$ cat src/rtl/axi_wr_burst_ctrl.sv
// Drains a first-word-fall-through write buffer into AXI4 write bursts, one burst outstanding.
// Full bursts launch at BURST_LEN words; flush drains whatever is left as a shorter burst.
module axi_wr_burst_ctrl #(
  parameter int DWIDTH    = 32,
  parameter int AWIDTH    = 32,
  parameter int BUFSIZE   = 6,
  parameter int BURST_LEN = 16
) (
  input  logic              clk,
  input  logic              rst,
  input  logic [AWIDTH-1:0] cfg_base,
  input  logic              cfg_start,
  input  logic              cfg_stop,
  input  logic              flush,
  input  logic              buf_we,
  input  logic              buf_isfull,
  input  logic              buf_isempty,
  input  logic [DWIDTH-1:0] buf_rdata,
  output logic              buf_re,
  output logic [AWIDTH-1:0] awaddr,
  output logic [7:0]        awlen,
  output logic              awvalid,
  input  logic              awready,
  output logic [DWIDTH-1:0] wdata,
  output logic              wlast,
  output logic              wvalid,
  input  logic              wready,
  input  logic [1:0]        bresp,
  input  logic              bvalid,
  output logic              bready,
  output logic              busy,
  output logic              err,
  output logic [BUFSIZE:0]  occ
);

  localparam int               BYTES     = DWIDTH / 8;
  localparam logic [BUFSIZE:0] BURST_OCC = (BUFSIZE+1)'(BURST_LEN);
  localparam logic [BUFSIZE:0] OCC_ONE   = (BUFSIZE+1)'(1);
  localparam logic [BUFSIZE:0] OCC_ZERO  = (BUFSIZE+1)'(0);
  localparam logic [7:0]       FULL_LEN  = 8'(BURST_LEN - 1);

  typedef enum logic [1:0] {
    IDLE = 2'd0,
    ADDR = 2'd1,
    DATA = 2'd2,
    RESP = 2'd3
  } state_t;

  state_t            state_r, state_nx_s;
  logic              enable_r, stop_pend_r, err_r, awvalid_r, bready_r;
  logic [AWIDTH-1:0] awaddr_r, step_bytes_s;
  logic [7:0]        awlen_r, beat_r, len_s;
  logic [BUFSIZE:0]  occ_r;
  logic              push_s, pop_s, launch_s;
  logic              wvalid_s, wlast_s, buf_re_s;
  logic              aw_hs_s, w_hs_s, b_hs_s;

  assign wvalid_s     = (state_r == DATA) && !buf_isempty;
  assign wlast_s      = (state_r == DATA) && (beat_r == awlen_r);
  assign w_hs_s       = wvalid_s && wready;
  assign buf_re_s     = w_hs_s;
  assign aw_hs_s      = awvalid_r && awready;
  assign b_hs_s       = bready_r && bvalid;
  assign push_s       = buf_we && !buf_isfull;
  assign pop_s        = buf_re_s && !buf_isempty;
  assign launch_s     = enable_r && ((occ_r >= BURST_OCC) || (flush && (occ_r != OCC_ZERO)));
  assign step_bytes_s = (AWIDTH'(awlen_r) + AWIDTH'(1'b1)) * AWIDTH'(BYTES);

  // Burst length committed at launch: a full burst, or everything currently held.
  always_comb begin
    len_s = FULL_LEN;
    if (occ_r >= BURST_OCC) begin
      len_s = FULL_LEN;
    end else begin
      len_s = 8'(occ_r - OCC_ONE);
    end
  end

  // Next-state decode.
  always_comb begin
    state_nx_s = state_r;
    case (state_r)
      IDLE:    if (launch_s)            state_nx_s = ADDR; else state_nx_s = IDLE;
      ADDR:    if (aw_hs_s)             state_nx_s = DATA; else state_nx_s = ADDR;
      DATA:    if (w_hs_s && wlast_s)   state_nx_s = RESP; else state_nx_s = DATA;
      RESP:    if (b_hs_s)              state_nx_s = IDLE; else state_nx_s = RESP;
      default:                          state_nx_s = IDLE;
    endcase
  end

  // State register.
  always_ff @(posedge clk) begin
    if (rst) begin
      state_r <= IDLE;
    end else begin
      state_r <= state_nx_s;
    end
  end

  // Occupancy shadow of the buffer; a simultaneous push and pop cancel.
  always_ff @(posedge clk) begin
    if (rst) begin
      occ_r <= OCC_ZERO;
    end else begin
      case ({push_s, pop_s})
        2'b10:   occ_r <= occ_r + OCC_ONE;
        2'b01:   occ_r <= occ_r - OCC_ONE;
        default: occ_r <= occ_r;
      endcase
    end
  end

  // Enable, deferred stop and sticky error; a stop seen mid-burst lands on the B handshake.
  always_ff @(posedge clk) begin
    if (rst) begin
      enable_r    <= 1'b0;
      stop_pend_r <= 1'b0;
      err_r       <= 1'b0;
    end else begin
      if (state_r == IDLE) begin
        stop_pend_r <= 1'b0;
        if (cfg_start) begin
          enable_r <= 1'b1;
        end else if (cfg_stop) begin
          enable_r <= 1'b0;
        end
      end else if (b_hs_s) begin
        stop_pend_r <= 1'b0;
        if (stop_pend_r || cfg_stop) begin
          enable_r <= 1'b0;
        end
      end else if (cfg_stop) begin
        stop_pend_r <= 1'b1;
      end
      if (b_hs_s && (bresp != 2'b00)) begin
        err_r <= 1'b1;
      end
    end
  end

  // Burst address, length, beat count and AW/B handshake registers.
  always_ff @(posedge clk) begin
    if (rst) begin
      awaddr_r  <= '0;
      awlen_r   <= 8'd0;
      awvalid_r <= 1'b0;
      bready_r  <= 1'b0;
      beat_r    <= 8'd0;
    end else begin
      case (state_r)
        IDLE: begin
          if (cfg_start) awaddr_r <= cfg_base;
          if (launch_s) begin
            awlen_r   <= len_s;
            awvalid_r <= 1'b1;
          end
        end
        ADDR: begin
          beat_r <= 8'd0;
          if (aw_hs_s) awvalid_r <= 1'b0;
        end
        DATA: begin
          if (w_hs_s) begin
            beat_r <= beat_r + 8'd1;
            if (wlast_s) bready_r <= 1'b1;
          end
        end
        RESP: begin
          if (b_hs_s) begin
            bready_r <= 1'b0;
            awaddr_r <= awaddr_r + step_bytes_s;
          end
        end
        default: begin
          awvalid_r <= 1'b0;
          bready_r  <= 1'b0;
        end
      endcase
    end
  end

  assign buf_re  = buf_re_s;
  assign awaddr  = awaddr_r;
  assign awlen   = awlen_r;
  assign awvalid = awvalid_r;
  assign wdata   = buf_rdata;
  assign wlast   = wlast_s;
  assign wvalid  = wvalid_s;
  assign bready  = bready_r;
  assign busy    = (state_r != IDLE);
  assign err     = err_r;
  assign occ     = occ_r;

endmodule

$ cat config.mk
export PLATFORM = ihp-sg13g2
export DESIGN_NAME = axi_wr_burst_ctrl
export DESIGN_NICKNAME = d
export VERILOG_FILES = /design/src/rtl/axi_wr_burst_ctrl.sv
export SDC_FILE = /design/constraint.sdc
export NUM_CORES = 1
export LEC_CHECK = 0
export BUFFER_PORTS_ARGS = -buffer_cell sg13g2_buf_4
export CELL_PAD_IN_SITES_DETAIL_PLACEMENT = 0
export CELL_PAD_IN_SITES_GLOBAL_PLACEMENT = 1
export CORE_UTILIZATION = 42
export DETAILED_ROUTE_END_ITERATION = 8
export PLACE_DENSITY_LB_ADDON = 0.1
export SLEW_MARGIN = 20
export SYNTH_ARGS = -nofsm -noshare
export SYNTH_HDL_FRONTEND = slang
export SYNTH_SLANG_ARGS = --single-unit
$ cat constraint.sdc
create_clock -name clk -period 2.5 [get_ports clk]
set_clock_uncertainty 0.1 [all_clocks]
set_input_delay 0.25 -clock clk [delete_from_list [all_inputs] [get_ports clk]]
set_output_delay 0.25 -clock clk [all_outputs]
set_load 0.05 [all_outputs]
==> impl_metrics.csv, run 1 <==
group,metric,value,unit
setup_path,start_kind,"flop",
logic_synthesis,synth_top_cell_by_area,"dfrbpq_1",
timing,drv_fanout,1,
setup_path,r2r-end,"awaddr[13]",
die,taps,0,
timing,tightestPinTransition,0.4556,ns
pwr,ir_drop,2.099,mV
timing,tns,0,ns
cells_and_area,num-fill-cells,1058,
cells_and_area,postLayoutCellArea,0.009567,mm²
clocking,clk_pin_slew,0.03,ns
cells_and_area,seq_area,0.002890,mm²
run,drv_cap,0,
clocking,root_buffer,"buf_4",
routing,postRouteAntennaNets,0,
clocking,h-tree-depth,4,
logic_synthesis,synth_cell_types,34,
timing,rsz0062_at_grt,"false",
setup_path,r2r_start,"awlen[2]",
die,rows,35,
routing,drc_errors,0,
global_route,grt_pass1_vias,4249,
die,die_h,170.1,µm
clocking,cts_buffer_depth,2,
logic_synthesis,syn_area_per_cell,13.74,µm²
logic_synthesis,netlist.area_leader.share,0.3770,
routing,drt_pass1_iterations,4,
cells_and_area,antenna_cells,0,
pwr,clkPwrFrac,0.321,
clocking,clk_latency,0.33,ns
routing,metal4WireLength,584,µm
logic_synthesis,synthTopCellsByArea,"dfrbpq_1 (38%), buf_1 (6.2%), nor2_1 (6.0%)",
timing,timing.slew.headroom,0.8183,
pwr,combPwrFrac,0.121,
cells_and_area,fin_nets,773,
logic_synthesis,syn-cell-area,0.007668,mm²
setup_path,cp-startpoint,"awlen[2]",
cells_and_area,syn2layout_area_growth,24.78,%
placement,io_buffers,98,
die,core_area,0.01778,mm²
setup_path,path_max_fanout,7,
placement,dp_hpwl,14130,µm
pwr,p_int,0.001933,W
die,start_util,0.4312,
pwr,switching_share,0.2060,
logic_synthesis,yosysWarnings,1,
setup_path,worst_ep_required_time,2.61,ns
routing,drt-metal2-wl,9390,µm
placement,place_inst,675,
cells_and_area,layout-drive-gt1-share,0.1731,
global_route,grt_use_total,0.08505,
cells_and_area,multi_input_area,0.003948,mm²
min_path,hold_depth,3,
pwr,p_leak,560.5,nW
cells_and_area,stdcell_count,699,
outcome,outcome,"finished with violations",
cells_and_area,utilization,0.5381,
setup_path,slowest_delay,0.40,ns
timing,hold_viol,0,
clocking,holdBufCountCts,2,
die,dieArea,0.02894,mm²
routing,drt-wirelength-per-cell,25.43,µm
clocking,clock-sinks,59,
setup_path,rrSetupSlack,0.25,ns
outcome,violations,"fanout limit",
logic_synthesis,syn_inst,558,
setup_path,cp_common_cell,"buf_1",
logic_synthesis,synth_seq_cells,59,
pwr,seqPwrFrac,0.558,
timing,period_share,0.8993,
cells_and_area,final_common_cell,"buf_4",
pwr,p_sw,0.0005016,W
routing,first_iter_violations,247,
placement,placed_area,0.009116,mm²
timing,fmax,444.8,MHz
global_route,grt_max_degree,17,
clocking,post_cts_resized,0,
setup_path,crit_type,"flop to flop",
timing,hold_ws,0.03050,ns
setup_path,worst-r2r-cell-count,10,
routing,wl_metal3,7793,µm
setup_path,slowest_stage,"a221oi_1",
timing,setup_viol,0,
routing,routed_wl,17770,µm
min_path,hold_class,"input pin to flop",
global_route,grt_pass1_wl,28090,µm
setup_path,worstPathArrival,2.36,ns
pwr,powerDensity,254.5,mW/mm²
global_route,grt-ovfl-total,0,
routing,vias_per_cell,5.908,
setup_path,cp-end-kind,"flop",
timing,post-route-min-period,2.248,ns
placement,place_congestion,0.5045,
die,die_x,170.1,µm
clocking,cts_tree,"built",
die,io_pins,163,
min_path,holdPathEnd,"stop_pend_r",
setup_path,crit_chain,"buf_1 > a21oi_2 > a221oi_1 > a21oi_1 > a221oi_1 > buf_1 > buf_1 > and3_1 > a21o_1 > a21oi_1",
timing,finalMaxSlewViolations,0,
clocking,cts_buffers,17,
clocking,cts_setup_buffers,0,
cells_and_area,layout_common_cells,"buf_4 (99), nor2_1 (63), dfrbpq_1 (59), tiehi (59), a21oi_1 (45)",
logic_synthesis,seq_area_frac_synth,0.3770,
routing,num_vias,4130,
min_path,hold_path.startpoint,"cfg_stop",
global_route,antenna_found_initial,0,
-- synth_stat cells (all sizes together) --
cell type and number:
and3 16, dfrbpq 59, buf 82, a21oi 48
a221oi 13, a22oi 13, nand4 10, and4 6
nor4 8, or3 5, nand3 27, xnor2 18
nor2b 3, mux2 7, or4 2, nor2 64
nand2b 3, o21ai 42, or2 5, tiehi 1
a21o 8, and2 22, nand3b 2, nor3 23
xor2 13, nand2 37, inv 21
-- cells by family after synthesis --
group           count (synthesis)  synth area share
other cells                     1         0.0009466
flops                          59            0.3770
simple gates                  233            0.2747
compound gates                124            0.1649
buf+inv                       103            0.1072
mux                             7           0.01657
xor+xnor                       31           0.05869
-- cell type report --
class | count | share of cell area
clock buffer | 17 | 0.04096
clock inverter | 5 | 0.002845
inverter | 21 | 0.01195
multi-input combinational | 395 | 0.4127
sequential | 59 | 0.3021
tie | 59 | 0.04476
timing repair buffer | 143 | 0.1847
-- stage by stage --
stage / setup slack [ns] / total power, W
after floorplan: 0.5059 / 0.001593
after global placement: 0.4110 / 0.001662
after detailed placement: 0.2878 / 0.001664
after CTS: 0.2836 / 0.002457
after global routing: 0.06859 / 0.002532
final: 0.2516 / 0.002435
-- flip-flops by register name, indices dropped and copies added (netlist names) --
signal,flops
awvalid,1
state_r,2
beat_r,8
awaddr,32
stop_pend_r,1
occ,7
enable_r,1
bready,1
awlen,5
err,1
-- power groups by stage --
stage	Sequential, W	Clock [W]	Combinational [W]
after CTS	0.00136	0.000802	0.000295
after detailed placement	0.00137	0	0.000292
after global routing	0.00136	0.000848	0.000321
after floorplan	0.00142	0	0.000171
final	0.00136	0.000782	0.000294
after global placement	0.00137	0	0.000291
-- critical path, delay by kind of cell, from the launching register on --
family	cells	cell delay (ns)
DFF	1	0.23
buffers and inverters	3	0.55
and+or+nand+nor	1	0.19
AOI/OAI and AO/OA	6	1.06
-- how the worst max path moves through the flow --
| stage | endpoint | slack (ns) |
|---|---|---|
| 5_1_grt | awaddr[13] | 0.07 |
| 6_report | awaddr[13] | 0.25 |
| 4_1_cts | awaddr[13] | 0.28 |
| 3_5_place_dp | awaddr[13] | 0.29 |
| 3_3_place_gp | awaddr[13] | 0.41 |
| 2_1_floorplan | state_r[0] | 0.51 |
-- routing by layer --
layer   vias up  GRT usage  share of wire
Metal3      109     0.1329           0.44
Metal1     2159          -              -
Metal2     1860     0.2129           0.53
Metal5        -          0        0.00034
Metal4        2   0.003311          0.033
No activity file was read; power rests on OpenSTA's default activity.
==> inputs of run 2 (changes only) <==
Settings changed: ABC_AREA from default to 0, MAX_ROUTING_LAYER from default to Metal4.
==> run 2 against run 1 <==
Effect of this change: the flow still finishes with violations (fanout limit); combinational power barely moved; clock power is 0.5% higher; clock-buffer cell count stayed put; largest power group unchanged; highest routed layer is now Metal4.
==> impl_metrics.csv, run 2 (synthesis results as in run 1) <==
group,metric,value,unit
outcome,outcome,"finished with violations",
outcome,violations,"fanout limit",
die,core_area,0.01778,mm²
routing,routed_wl,17740,µm
cells_and_area,fin_nets,773,
clocking,clk_pin_slew,0.03,ns
cells_and_area,num-fill-cells,1058,
global_route,grt_pass1_vias,4261,
min_path,hold_class,"input pin to flop",
routing,drt-wirelength-per-cell,25.38,µm
cells_and_area,largest_reg_flops,32,
die,die_x,170.1,µm
timing,finalMaxSlewViolations,0,
timing,timing.slew.headroom,0.8179,
routing,num_vias,4131,
timing,hold_viol,0,
cells_and_area,final_common_cell,"buf_4",
timing,fin_ws,0.2352,ns
setup_path,cp-end-kind,"flop",
routing,drt_pass1_iterations,4,
routing,vias_per_cell,5.910,
global_route,antenna_found_initial,0,
global_route,grt_max_degree,17,
routing,drc_errors,0,
die,start_util,0.4312,
timing,drv_fanout,1,
die,dieArea,0.02894,mm²
setup_path,worst_ep_required_time,2.61,ns
placement,post-place-ws,0.2878,ns
routing,metal4WireLength,477,µm
clocking,cts_tree,"built",
timing,setup_viol,0,
routing,wl_metal3,7835,µm
cells_and_area,layout-drive-gt1-share,0.1731,
global_route,grt_use_total,0.1178,
routing,postRouteAntennaNets,0,
setup_path,cp_common_cell,"buf_1",
global_route,grt-ovfl-total,0,
die,die_h,170.1,µm
cells_and_area,antenna_cells,0,
clocking,cts_setup_buffers,0,
setup_path,worstPathArrival,2.37,ns
pwr,p_leak,560.5,nW
timing,fmax,441.5,MHz
timing,tns,0,ns
die,taps,0,
placement,io_buffers,98,
setup_path,slowest_stage,"a221oi_1",
setup_path,path_max_fanout,7,
timing,tightestPinTransition,0.4565,ns
clocking,clk_latency,0.33,ns
clocking,clock-sinks,59,
timing,post-route-min-period,2.265,ns
run,drv_cap,0,
placement,placed_area,0.009116,mm²
cells_and_area,syn2layout_area_growth,24.78,%
clocking,root_buffer,"buf_4",
setup_path,crit_chain,"buf_1 > a21oi_2 > a221oi_1 > a21oi_1 > a221oi_1 > buf_1 > buf_1 > and3_1 > a21o_1 > a21oi_1",
clocking,cts_buffer_depth,2,
clocking,cts_buffers,17,
setup_path,start_kind,"flop",
placement,dp_hpwl,14130,µm
timing,rsz0062_at_grt,"false",
clocking,h-tree-depth,4,
timing,period_share,0.9059,
pwr,power.total,0.002439,W
cells_and_area,layout_common_cells,"buf_4 (99), nor2_1 (63), dfrbpq_1 (59), tiehi (59), a21oi_1 (45)",
setup_path,slowest_delay,0.40,ns
routing,first_iter_violations,263,
setup_path,worst-r2r-cell-count,10,
routing,drt-metal2-wl,9427,µm
setup_path,crit_type,"flop to flop",
die,io_pins,163,
cells_and_area,postLayoutCellArea,0.009567,mm²
pwr,ir_drop,2.109,mV
placement,place_congestion,0.6256,
pwr,powerDensity,254.9,mW/mm²
min_path,hold_depth,3,
die,rows,35,
global_route,grt_pass1_wl,28090,µm
run 2: final timing paths:
check / startpoint / end / slack, ns
setup / recovery: awlen[2] / awaddr[13] / 0.24
hold / removal: cfg_stop / stop_pend_r / 0.03
setup reg to reg: awlen[2] / awaddr[13] / 0.24
hold reg to reg: awaddr[0] / awaddr[0] / 0.21
run 2: where the power goes:
part	internal (W)	total [W]	switching, W
registers	0.00133	0.00136	0.0000333
clock network	0.000487	0.000786	0.000298
logic	0.000120	0.000294	0.000174
total	0.00193	0.00244	0.000505
run 2: layer usage:
| layer | vias to the layer above | share of wire | GRT usage |
|---|---|---|---|
| Metal5 | - | 0 | - |
| Metal4 | 0 | 0.027 | 0.003311 |
| Metal3 | 88 | 0.44 | 0.1328 |
| Metal2 | 1886 | 0.53 | 0.2129 |
| Metal1 | 2157 | - | - |
run 2: through the flow:
stage,hold WS [ns],instances,utilization
floorplan,0.1844,616,-
global route,0.02256,699,0.5381
detailed placement,0.2009,675,0.5127
finish,0.02968,699,0.5381
global placement,0.1867,675,0.5127
CTS,0.02016,699,0.5381
run 2: what timing repair did:
item	4_1_cts	5_1_grt
hold buffers	2	0
endpoints found under the hold margin	2	0
gates resized for setup	0	0
run 2: layout make-up:
cell class,instances,area (µm²),share of cell area
Clock buffer,17,391.9,0.04096
Clock inverter,5,27.22,0.002845
Inverter,21,114.3,0.01195
Multi-Input combinational cell,395,3948,0.4127
Sequential cell,59,2890,0.3021
Tie cell,59,428.2,0.04476
Timing Repair Buffer,143,1767,0.1847
run 2: worst max-delay path, delay by kind of cell, from the launching register on:
kind            cells  cell delay (ns)
simple gates        1             0.19
compound gates      6             1.06
flops               1             0.24
buf+inv             3             0.55
==> inputs of run 3 (changes only) <==
Settings changed: BUFFER_PORTS_ARGS -buffer_cell sg13g2_buf_4 to default, CORE_UTILIZATION 42 to 48, DONT_BUFFER_PORTS from default to 1.
==> run 3 against run 2 <==
Effect of this change: the run still ends with fanout limit unresolved; combinational power decreased by 38%; total power decreased by 2.5%; final cell count decreased by 9.9%; fmax increased by 1.2%; die area decreased by 10%; non-clock buffer count decreased by 69; clock-buffer cell count unchanged; clock power about the same; sequential share of layout area increased by 3.6 points; critical endpoint is now awaddr[24].
==> impl_metrics.csv, run 3 (synthesis results as in run 1) <==
group,metric,value,unit
clocking,cts_buffers,17,
clocking,h-tree-depth,4,
cells_and_area,layout-drive-gt1-share,0.03810,
global_route,grt_pass1_wl,27220,µm
cells_and_area,multi_input_area,0.003948,mm²
timing,finalMaxSlewViolations,0,
routing,num_vias,3954,
timing,hold_ws,0.01194,ns
run,drv_cap,0,
routing,drt-wirelength-per-cell,27.56,µm
timing,hold_viol,0,
cells_and_area,antenna_cells,0,
setup_path,worst_ep_required_time,2.61,ns
setup_path,worst-r2r-cell-count,10,
die,io_pins,163,
setup_path,rrSetupSlack,0.26,ns
timing,drv_fanout,1,
routing,drt_pass1_iterations,4,
timing,timing.slew.headroom,0.8204,
outcome,outcome,"finished with violations",
pwr,power.total,0.002377,W
cells_and_area,num-fill-cells,916,
die,die_h,161.4,µm
setup_path,crit_type,"flop to flop",
die,die_x,161.4,µm
global_route,grt_pass1_vias,4094,
cells_and_area,seq_area,0.002890,mm²
routing,drc_errors,0,
pwr,p_leak,477.5,nW
die,rows,33,
placement,place_congestion,0.6569,
cells_and_area,largest_reg_flops,32,
cells_and_area,layout_common_cells,"nor2_1 (63), dfrbpq_1 (59), tiehi (59)",
die,start_util,0.4888,
timing,post-route-min-period,2.239,ns
timing,tightestPinTransition,0.4503,ns
clocking,clock-sinks,59,
die,dieArea,0.02605,mm²
pwr,powerDensity,278.1,mW/mm²
setup_path,path_max_fanout,6,
timing,tns,0,ns
cells_and_area,syn2layout_area_growth,11.48,%
setup_path,r2r_start,"awlen[2]",
cells_and_area,utilization,0.5449,
global_route,grt_max_degree,33,
placement,io_buffers,0,
timing,setup_viol,0,
cells_and_area,final_common_cell,"nor2_1",
global_route,grt-ovfl-total,0,
global_route,grt_use_total,0.1260,
timing,fmax,446.6,MHz
setup_path,worstPathArrival,2.35,ns
clocking,post_cts_resized,0,
clocking,cts_tree,"built",
die,core_area,0.01569,mm²
clocking,root_buffer,"buf_4",
setup_path,r2r-end,"awaddr[24]",
outcome,violations,"fanout limit",
die,taps,0,
setup_path,endpoint,"awaddr[24]",
global_route,antenna_found_initial,0,
setup_path,cp-end-kind,"flop",
clocking,clk_latency,0.33,ns
setup_path,start_kind,"flop",
setup_path,cp-startpoint,"awlen[2]",
timing,period_share,0.8956,
clocking,clk_pin_slew,0.03,ns
pwr,ir_drop,15.87,mV
clocking,cts_buffer_depth,2,
routing,vias_per_cell,6.276,
placement,dp_hpwl,13020,µm
cells_and_area,fin_nets,704,
routing,postRouteAntennaNets,0,
routing,routed_wl,17360,µm
routing,first_iter_violations,235,
timing,rsz0062_at_grt,"false",
min_path,hold_class,"input pin to flop",
==> run 3: cell count changes in the layout (fill, tap and decap cells not counted), sizes merged <==
| cell | change |
|---|---|
| buf | -90 |
| dlygate4sd3 | +21 |
==> run 3: worst min-delay path by stage <==
stage / slack (ns) / end / cells after the start / from
after detailed placement: 0.22 / awaddr[27] / 1 / rst
after CTS: 0.003 / awaddr[7] / 2 / cfg_base[7]
after global routing: 0.007 / awaddr[10] / 2 / cfg_base[10]
after floorplan: 0.18 / enable_r / 2 / enable_r
after global placement: 0.22 / awaddr[27] / 1 / rst
final: 0.01 / awaddr[7] / 2 / cfg_base[7]
==> run 3: layout make-up <==
cell class,count,area share
flip-flops and latches,59,0.3381
clock buffers,17,0.04585
inverters,21,0.01337
repair buffers,74,0.08745
multi-input cells,395,0.4619
tie cells,59,0.05010
clock inverters,5,0.003184
==> run 3: timing repair <==
item,CTS,global route
setup buffers,0,0
hold buffers,22,1
endpoints found under the hold margin,44,1
==> run 3: stage by stage <==
| step | setup slack [ns] | cell area (µm²) | std cells |
|---|---|---|---|
| 2_1_floorplan | 0.5059 | 8089 | 616 |
| 3_3_place_gp | 0.4966 | 7717 | 580 |
| 3_5_place_dp | 0.4186 | 7717 | 580 |
| 4_1_cts | 0.2650 | 8495 | 624 |
| 5_1_grt | 0.08111 | 8548 | 630 |
| 6_report | 0.2610 | 8548 | 630 |
==> run 3: metal layers <==
metal / vias up / routed length [µm] / part of all wire / track usage
Metal1: 2020 / - / - / -
Metal2: 1841 / 9568 / 0.55 / 0.2338
Metal3: 93 / 7407 / 0.43 / 0.1354
Metal4: 0 / 385 / 0.022 / 0.005922
Metal5: - / 0 / 0 / -
==> run 3: worst max-delay path, cell delays in order, from the launching register on <==
cell and delay (ns):
dfrbpq_1 0.25, buf_1 0.17, nand4_1 0.22, mux2_1 0.20
a22oi_1 0.08, a221oi_1 0.29, buf_1 0.19, and2_1 0.12
a21oi_1 0.07, a21oi_1 0.07, dlygate4sd3_1 0.38
==> run 3: power breakdown <==
part / total [W] / switching [W] / internal, W
registers: 0.00141 / 0.0000840 / 0.00133
clock network: 0.000783 / 0.000296 / 0.000487
logic: 0.000183 / 0.000113 / 0.0000700
